### config.mk
export PLATFORM = ihp-sg13g2
export DESIGN_NAME = idct_flat
export DESIGN_NICKNAME = d
export VERILOG_FILES = /design/src/rtl/idct_pkg.sv /design/src/rtl/idct_if.sv /design/src/rtl/idct_dot4.sv /design/src/rtl/idct.sv /design/src/flat_wrapper.sv
export SDC_FILE = /design/constraint.sdc
export NUM_CORES = 2
export LEC_CHECK = 0
export BUFFER_PORTS_ARGS = -buffer_cell sg13g2_buf_4
export CORE_MARGIN = 18
export CORE_UTILIZATION = 55
export CTS_CLUSTER_DIAMETER = 100
export DETAILED_ROUTE_END_ITERATION = 8
export PLACE_DENSITY = 0.83
export SYNTH_ARGS = -nofsm -noshare
export SYNTH_HDL_FRONTEND = slang
export SYNTH_SLANG_ARGS = --single-unit
### constraint.sdc
create_clock -name clk -period 7.8 [get_ports clk]
set_input_delay 1.17 -clock clk [delete_from_list [all_inputs] [get_ports clk]]
set_output_delay 1.17 -clock clk [all_outputs]
set_load 0.05 [all_outputs]
### src/rtl/idct_pkg.sv
// idct_pkg: shared widths, FSM state codes, coefficient matrix and output saturation for the 4x4 inverse DCT
package idct_pkg;
   localparam int CW = 10;
   localparam int ZW = 13;
   localparam int OW = 8;
   localparam int PW = 23;
   localparam logic [1:0] IDLE = 2'd0, INPUT = 2'd1, CALC = 2'd2, OUTPUT = 2'd3;
   localparam logic signed [7:0] C [4][4] = '{
      '{8'sd64,  8'sd64,  8'sd64,  8'sd64},
      '{8'sd83,  8'sd34, -8'sd34, -8'sd83},
      '{8'sd64, -8'sd64, -8'sd64,  8'sd64},
      '{8'sd34, -8'sd83,  8'sd83, -8'sd34}
   };
   function automatic logic signed [OW-1:0] sat8(input logic signed [PW-1:0] v);
      return v > 23'sd127 ? 8'sh7f : v < -23'sd128 ? 8'sh80 : v[OW-1:0];
   endfunction
endpackage

### src/rtl/idct_if.sv
// idct_if: streaming bus of the inverse DCT
//   in_valid/in_data   : coefficient stream into the transform (10-bit signed)
//   out_valid/out_data : reconstructed sample stream out of the transform (8-bit signed)
interface idct_if;
   import idct_pkg::*;
   logic                 in_valid;
   logic signed [CW-1:0] in_data;
   logic                 out_valid;
   logic signed [OW-1:0] out_data;
   modport master (output in_valid, in_data, input out_valid, out_data);
   modport slave  (input in_valid, in_data, output out_valid, out_data);
endinterface

### src/rtl/idct_dot4.sv
// idct_dot4: combinational 4-term signed dot product scaled by 1/128, truncated toward zero
//   a_i   : four 13-bit signed operands
//   b_i   : four 8-bit signed coefficients
//   dot_o : 23-bit signed (sum a*b) / 128
module idct_dot4
   import idct_pkg::*;
(
   input  logic signed [ZW-1:0] a_i [4],
   input  logic signed [7:0]    b_i [4],
   output logic signed [PW-1:0] dot_o
);
   logic signed [20:0]   p [4];
   logic signed [PW-1:0] sum;
   always_comb begin
      sum = '0;
      for (int i = 0; i < 4; i++) begin
         p[i] = 21'(a_i[i]) * 21'(b_i[i]);
         sum  = sum + PW'(p[i]);
      end
      // signed division rounds toward zero, unlike an arithmetic shift
      dot_o = sum / 23'sd128;
   end
endmodule

### src/rtl/idct.sv
// idct: 4x4 inverse integer DCT, serial row-major in, serial saturated row-major out
//   clk   : rising-edge clock
//   rst_n : asynchronous active-low reset, aborts any block in flight
//   bus   : idct_if slave (in_valid/in_data in, out_valid/out_data out)
module idct
   import idct_pkg::*;
(
   input  logic  clk,
   input  logic  rst_n,
   idct_if.slave bus
);
   logic [1:0]           state_q, state_d;
   logic [3:0]           in_cnt_q, in_cnt_d;
   logic [4:0]           cnt_q, cnt_d;
   logic [3:0]           out_cnt_q, out_cnt_d;
   logic                 out_valid_q;
   logic signed [OW-1:0] out_data_q;
   logic signed [CW-1:0] y_q [4][4];
   logic signed [ZW-1:0] z_q [4][4];
   logic signed [OW-1:0] x_q [4][4];
   logic signed [ZW-1:0] a [4];
   logic signed [7:0]    b [4];
   logic signed [PW-1:0] dot;
   logic                 capture, calc, pass2;
   logic [3:0]           k;

   assign capture = bus.in_valid && (state_q == IDLE || state_q == INPUT);
   assign calc    = state_q == CALC;
   assign pass2   = cnt_q[4];
   assign k       = cnt_q[3:0];

   always_comb begin
      state_d   = (state_q == IDLE   &&  bus.in_valid)      ? INPUT  :
                  (state_q == INPUT  && !bus.in_valid)      ? CALC   :
                  (state_q == CALC   && cnt_q == 5'd31)     ? OUTPUT :
                  (state_q == OUTPUT && out_cnt_q == 4'd15) ? IDLE   : state_q;
      in_cnt_d  = capture ? in_cnt_q + 4'd1 : 4'd0;
      cnt_d     = calc ? cnt_q + 5'd1 : 5'd0;
      out_cnt_d = state_q == OUTPUT ? out_cnt_q + 4'd1 : 4'd0;
   end

   // pass 1: Z[r][c] = sum_j C[j][r]*Y[j][c]; pass 2: X[r][c] = sum_j Z[r][j]*C[j][c]
   always_comb begin
      for (int j = 0; j < 4; j++) begin
         a[j] = pass2 ? z_q[k[3:2]][j] : {{(ZW-CW){y_q[j][k[1:0]][CW-1]}}, y_q[j][k[1:0]]};
         b[j] = pass2 ? C[j][k[1:0]] : C[j][k[3:2]];
      end
   end

   idct_dot4 u_dot (.a_i(a), .b_i(b), .dot_o(dot));

   always_ff @(posedge clk or negedge rst_n) begin
      if (!rst_n) begin
         state_q     <= IDLE;
         in_cnt_q    <= '0;
         cnt_q       <= '0;
         out_cnt_q   <= '0;
         out_valid_q <= 1'b0;
         out_data_q  <= '0;
         for (int r = 0; r < 4; r++) begin
            for (int c = 0; c < 4; c++) begin
               y_q[r][c] <= '0;
               z_q[r][c] <= '0;
               x_q[r][c] <= '0;
            end
         end
      end else begin
         state_q     <= state_d;
         in_cnt_q    <= in_cnt_d;
         cnt_q       <= cnt_d;
         out_cnt_q   <= out_cnt_d;
         if (capture) y_q[in_cnt_q[3:2]][in_cnt_q[1:0]] <= bus.in_data;
         // |Z| stays within 13 bits, so the upper dot bits are redundant sign
         if (calc && !pass2) z_q[k[3:2]][k[1:0]] <= dot[ZW-1:0];
         if (calc && pass2) x_q[k[3:2]][k[1:0]] <= sat8(dot);
         out_valid_q <= state_q == OUTPUT;
         out_data_q  <= state_q == OUTPUT ? x_q[out_cnt_q[3:2]][out_cnt_q[1:0]] : '0;
      end
   end

   assign bus.out_valid = out_valid_q;
   assign bus.out_data  = out_data_q;
endmodule

### src/flat_wrapper.sv
// flat-port wrapper written by rule: the top's interface ports become plain ports
module idct_flat import idct_pkg::*;
  (clk, rst_n, bus_in_valid, bus_in_data, bus_out_valid, bus_out_data);
  idct_if bus_i ();
  input  logic clk;
  input  logic rst_n;
  input wire logic [$bits(bus_i.in_valid)-1:0] bus_in_valid;
  input wire logic [$bits(bus_i.in_data)-1:0] bus_in_data;
  output wire logic [$bits(bus_i.out_valid)-1:0] bus_out_valid;
  output wire logic [$bits(bus_i.out_data)-1:0] bus_out_data;
  assign bus_i.in_valid = bus_in_valid;
  assign bus_i.in_data = bus_in_data;
  assign bus_out_valid = bus_i.out_valid;
  assign bus_out_data = bus_i.out_data;
  idct u_core (.clk(clk), .rst_n(rst_n), .bus(bus_i));
endmodule
Yosys cells after proc, flatten, opt, wreduce, memory -nomap -nowiden
Cells that the tools add are included.
{"block": "word_totals", "elab_cells": 184, "register_bits": 520, "inputBits": 13}
{"block": "op_classes", "add_sub_neg": 7, "bitwise_logic": 7, "muxes": 78, "n_mul": 4, "reduce_logical": 17, "order_cmp": 12, "eq_ne": 5}
{"operator": "208-bit bitwise mux", "n": 1}
{"operator": "8-bit two-way mux", "n": 26}
{"operator": "160-bit bitwise mux", "n": 1}
{"operator": "52-bit two-way mux", "n": 3}
{"operator": "8-bit binary-select mux with 2-bit select", "n": 9}
{"operator": "128-bit bitwise mux", "n": 1}
{"operator": "52-bit binary-select mux with 2-bit select", "n": 1}
{"operator": "52-bit demux with 2-bit select", "n": 1}
{"operator": "32-bit two-way mux", "n": 3}
{"operator": "10-bit two-way mux", "n": 9}
{"operator": "13-bit by 8-bit multiplier with 21-bit output", "n": 4}
{"operator": "10-bit binary-select mux with 2-bit select", "n": 4}
{"operator": "40-bit demux with 2-bit select", "n": 1}
{"operator": "13-bit two-way mux", "n": 5}
{"operator": "32-bit binary-select mux with 2-bit select", "n": 1}
{"operator": "32-bit demux with 2-bit select", "n": 1}
{"operator": "40-bit two-way mux", "n": 1}
{"operator": "13-bit demux with 2-bit select", "n": 1}
{"operator": "22-bit by 21-bit adder with 23-bit output", "n": 1}
{"operator": "23-bit by 1-bit adder with 23-bit output", "n": 1}
{"operator": "23-bit by 21-bit adder with 23-bit output", "n": 1}
{"operator": "23-bit by 8-bit > comparator with 1-bit output (second input constant)", "n": 1}
{"operator": "23-bit by 8-bit less-than comparator with 1-bit output (second input constant)", "n": 1}
{"operator": "21-bit by 21-bit adder with 22-bit output", "n": 1}
{"operator": "21 further kinds", "n": 51}

Depth between registers and ports, before layout
{"block": "logic_depth", "depth_word": 16, "mapped_depth": 48, "mapped_depth_nobuf": 28}

Cells and area by module
Synthesis repeated with hierarchy kept, for this count alone.
{"block": "hier_totals", "cells_unflattened": 6063, "area_unflattened_um2": 90999.5}
{"mod": "idct_dot4", "cells_each": 4354, "n_inst": 1, "area_each_um2": 45886.8}
{"mod": "idct", "cells_each": 1709, "n_inst": 1, "area_each_um2": 45112.7}

Worst setup path before layout
No wires, ideal clock.
{"block": "synth_timing", "path_type": "register to register", "start": "reg u_core.cnt_q[2]", "end": "reg u_core.x_q[14] in the netlist's numbering", "arrival_time_ns": 4.978, "n_path_buf": 14, "setup_time_ns": 0.126, "setup_slack_ns": 2.696, "stages_incl_launch_ff": 43, "t_required_ns": 7.674, "synth_period_minus_slack_ns": 5.104, "cell_sequence": "dfrbpq_1 buf_8 buf_16 mux2_1 o21ai_1 or4_1 buf_8 nor3_1 o21ai_1 a221oi_1 buf_1 xnor2_1 buf_2 xnor2_1 mux2_1 nor4_2 xor2_1 xnor2_1 [7 not listed] mux2_1 a21o_1 a221oi_1 buf_2 o21ai_1 buf_4 or4_1 buf_4 nor3_2 nand3b_1 xor2_1 buf_4 o21ai_1 buf_8 buf_16 and2_2 buf_8 a21oi_2"}
{"block": "synth_via", "elab_chain_cells": 16, "elab_cells_between_ends": 44, "classes_between": "add/sub (4); mul (4); order compare (4); mux (28); bitwise (2); reduce/logical (2)"}
{"element": "from (decl)", "line": "idct.sv:14", "rtl": "logic [4:0] cnt_q, cnt_d;"}
{"element": "from (signal assigned)", "line": "idct.sv:70", "rtl": "cnt_q <= cnt_d;"}
{"element": "2-bit NOT with 3-bit output (implied by the code) *", "line": "idct.sv:45, idct.sv:46, idct.sv:75"}
{"element": "52-bit binary-select mux with 2-bit select / 8-bit binary-select mux with 2-bit select (equally long branches)", "line": "idct.sv:45, idct.sv:46"}
{"element": "52-bit two-way mux (implied by the code) / 8-bit two-way mux (equally long branches) (2 in a row)", "line": "idct.sv:45, idct.sv:46"}
{"element": "13-bit two-way mux / 8-bit two-way mux (equally long branches)", "line": "idct.sv:45, idct.sv:46"}
{"element": "13-bit by 8-bit multiplier with 21-bit output", "line": "idct_dot4.sv:17", "rtl": "p[i] = 21'(a_i[i]) * 21'(b_i[i]);"}
{"element": "21-bit by 21-bit adder with 22-bit output", "line": "idct_dot4.sv:18", "rtl": "sum = sum + PW'(p[i]);"}
{"element": "22-bit by 21-bit adder with 23-bit output", "line": "idct_dot4.sv:18"}
{"element": "23-bit by 21-bit adder with 23-bit output", "line": "idct_dot4.sv:18"}
{"element": "7-bit OR reduction (no source line)"}
{"element": "1-bit AND (no source line)"}
{"element": "23-bit by 1-bit adder with 23-bit output (no source line)"}
{"element": "23-bit by 8-bit less-than comparator with 1-bit output", "line": "idct_pkg.sv:15", "rtl": "return v > 23'sd127 ? 8'sh7f : v < -23'sd128 ? 8'sh80 : v[OW-1:0];"}
{"element": "8-bit two-way mux (2 in a row)", "line": "idct_pkg.sv:15"}
{"element": "128-bit bitwise mux *", "line": "idct.sv:75", "rtl": "if (calc && pass2) x_q[k[3:2]][k[1:0]] <= sat8(dot);"}
{"element": "to (signal, indexed assignment)", "line": "idct.sv:75"}
{"element": "to (decl)", "line": "idct.sv:20", "rtl": "logic signed [OW-1:0] x_q [4][4];"}
Every way passes the cells marked *; elsewhere a longest branch is shown, timed or not. The select of a mux whose other input is x is not followed.
A chain may end at the register's enable or synchronous reset.

Final worst setup path
{"block": "layout_timing", "start": "reg u_core.cnt_q[2]", "end": "reg u_core.x_q[101] in the netlist's numbering"}
The elaborated chain is that of the path after synthesis.

==> flow_summary.yaml <==
status:
  outcome: "finished, violations left"
  violations: "fanout limit"
timing:
  fin_setup_tns_ps: 0
  drv_fanout: 1
  setup_viol: 0
  hold_viol: 0
  finClkSkew_ps: 18.38
  period_needed_ps: 7369
  rsz0062_at_grt: "yes"
  drv_slew: 0
  max_freq_ghz: 0.1357
  max_slew_margin_pct: 67.26
  period_share_pct: 94.47
  worstMarginPinSlew_ps: 820.8
  hold-worst-slack_ps: 289.0
global_route:
  grt_usage_pct: 13.62
  grt_pass1_vias: 35770
  grt_max_degree: 17
  antenna_found_initial: 0
  grt_pass1_wl_microns: 268600
  grt_overflow: 0
drt:
  drcViolationCount: 0
  drt_wl_total_microns: 179400
  detail_route.first_pass.iterations: 6
  vias: 38450
  drt-metal2-wl_microns: 82810
  antenna_left: 0
  routedWlPerCell_microns: 37.19
  first_iter_violations: 3971
  vias_per_cell: 7.970
  route.metal3.wl_microns: 74350
  metal4_length_microns: 20780
clock_tree:
  hold_buffers: 0
  clk_pin_slew_ps: 20
  clk_latency_ps: 330
  cts.sinks: 520
  clk_path_buf_depth: 3
  cts_buffers: 82
  cts_tree: "done"
  clockRootBuffer: "buf_16"
  cts_max_level: 4
yosys:
  yosysUniqueCellTypes: 42
  synth.cell_area_sq_um: 75590
  synth-seq-cells: 520
  syn_nets: 4867
  synth_cells: 4854
  yosysWarnings: 1
  syn_area_per_cell_sq_um: 15.57
  seq_area_frac_synth_pct: 33.70
placement:
  placed_cells: 4705
  numPortBuffers: 21
  gp_congestion: 0.6015
  dpl.hpwl_microns: 133700
final_layout:
  antenna_cells: 0
  utilization_pct: 56.43
  drive_gt1_share_pct: 5.679
  fillers: 6839
  register_area_sq_um: 25470
  layout_commonest_cell: "dfrbpq_1"
  fin_nets: 4825
  multiInputGateArea_sq_um: 42460
  syn_to_final_growth_pct: 1.306
  final_cell_mix: "dfrbpq_1, buf_1, mux2_1"
  fin_cells: 4825
setup_path:
  path_class: "flip-flop to flip-flop"
  cp_max_fo: 8
  crit_top_cell: "buf_1"
  critPathArrivalTime_ps: 7560
  cp.required_ps: 7990
  endpoint_kind: "flip-flop"
  crit_path_start_kind: "flip-flop"
  critPathMaxStageDelay_ps: 380
  crit_slowest_cell: "a22oi_1"
floorplan:
  fp.dieW_microns: 406.7
  die_area_sq_um: 165400
  die_h_microns: 406.7
  io_pins: 22
  initial_utilization_pct: 55.71
  core-area_sq_um: 135700
  num_rows: 97
  tap_cells: 0
job:
  cap_violations: 0
hold_path:
  hp-class: "flip-flop to flip-flop"
[worst max-delay path, delay by kind of cell, from the launching register on]
kind / cells / cell delay [ps]
flops: 1 / 270
xor+xnor: 7 / 1380
mux: 4 / 850
compound gates: 7 / 1280
simple gates: 10 / 1930
buf+inv: 7 / 1540
[kinds of logic after synthesis]
| logic type | after synthesis | share of synthesized area (%) |
|---|---|---|
| compound gates | 992 | 14.05 |
| xor+xnor | 384 | 7.374 |
| buf+inv | 696 | 10.14 |
| flops | 520 | 33.70 |
| mux | 524 | 14.53 |
| simple gates | 1738 | 20.21 |
[path summary, 6_finish.rpt]
| check | start | to | slack [ps] | depth (start not counted) |
|---|---|---|---|---|
| max in group asynchronous | rst_n | u_core.x_q[28] | 4860 | 8 |
| max | u_core.cnt_q[2] | u_core.x_q[101] | 430 | 35 |
| min in group asynchronous | rst_n | u_core.y_q[156] | 1190 | 2 |
| min reg2reg | u_core.z_q[98] | u_core.z_q[98] | 290 | 2 |
| min | u_core.z_q[98] | u_core.z_q[98] | 290 | 2 |
| max reg2reg | u_core.cnt_q[2] | u_core.x_q[101] | 430 | 35 |
[timing repair]
action | CTS | global route
endpoints found under the setup margin | 0 | 121
hold endpoints to repair | 0 | 0
resized for setup | 0 | 2
setup buffers | 0 | 23
[synth_stat cells, drive strengths merged]
master	n	area share [%]
nand3b	17	0.29
o21ai	360	4.3
or4	27	0.52
a21o	122	2.0
nand2	426	4.1
xnor2	269	5.2
mux2	450	11
a221oi	101	1.9
mux4	74	3.7
nor4	70	1.2
buf	638	9.7
nor2	451	4.4
nand4	63	0.91
or2	55	0.66
xor2	115	2.2
a21oi	315	4.4
nand2b	98	1.2
nor3	127	1.6
or3	32	0.54
and4	17	0.33
and3	29	0.49
and2	108	1.3
a22oi	94	1.3
dfrbpq	520	34
nand3	180	2.2
nor2b	38	0.47
inv	58	0.43
[through the flow]
step | worst slack (ps) | cell area, sq um
after floorplan | 2696 | 75590
after global placement | 753.3 | 71970
after detailed placement | 554.5 | 71970
after CTS | 447.6 | 76370
after global routing | -12.10 | 76580
final | 431.0 | 76580
[cell type report]
class,count,share of cell area (%)
Sequential cell,520,33.27
Multi-Input combinational cell,3638,55.44
Clock buffer,97,5.746
Inverter,58,0.4289
Timing Repair Buffer,512,5.116
[metal layers]
layer | up-vias | track usage, % | share of wire (%)
Metal5 | - | 0.2110 | 0.83
Metal4 | 102 | 2.107 | 12
Metal3 | 2856 | 20.17 | 41
Metal2 | 18250 | 33.50 | 46
Metal1 | 17250 | - | -
[state kept, by name, indices dropped and copies added (netlist names)]
signal                count
u_core.bus.out_valid      1
u_core.in_cnt_q           4
u_core.bus.out_data       8
u_core.z_q              208
u_core.x_q              128
u_core.out_cnt_q          4
u_core.state_q            2
u_core.y_q              160
u_core.cnt_q              5
Power is left out: the tool's default activity adds up to more than one toggle a clock period on the data nets, which glitch-free logic cannot reach.
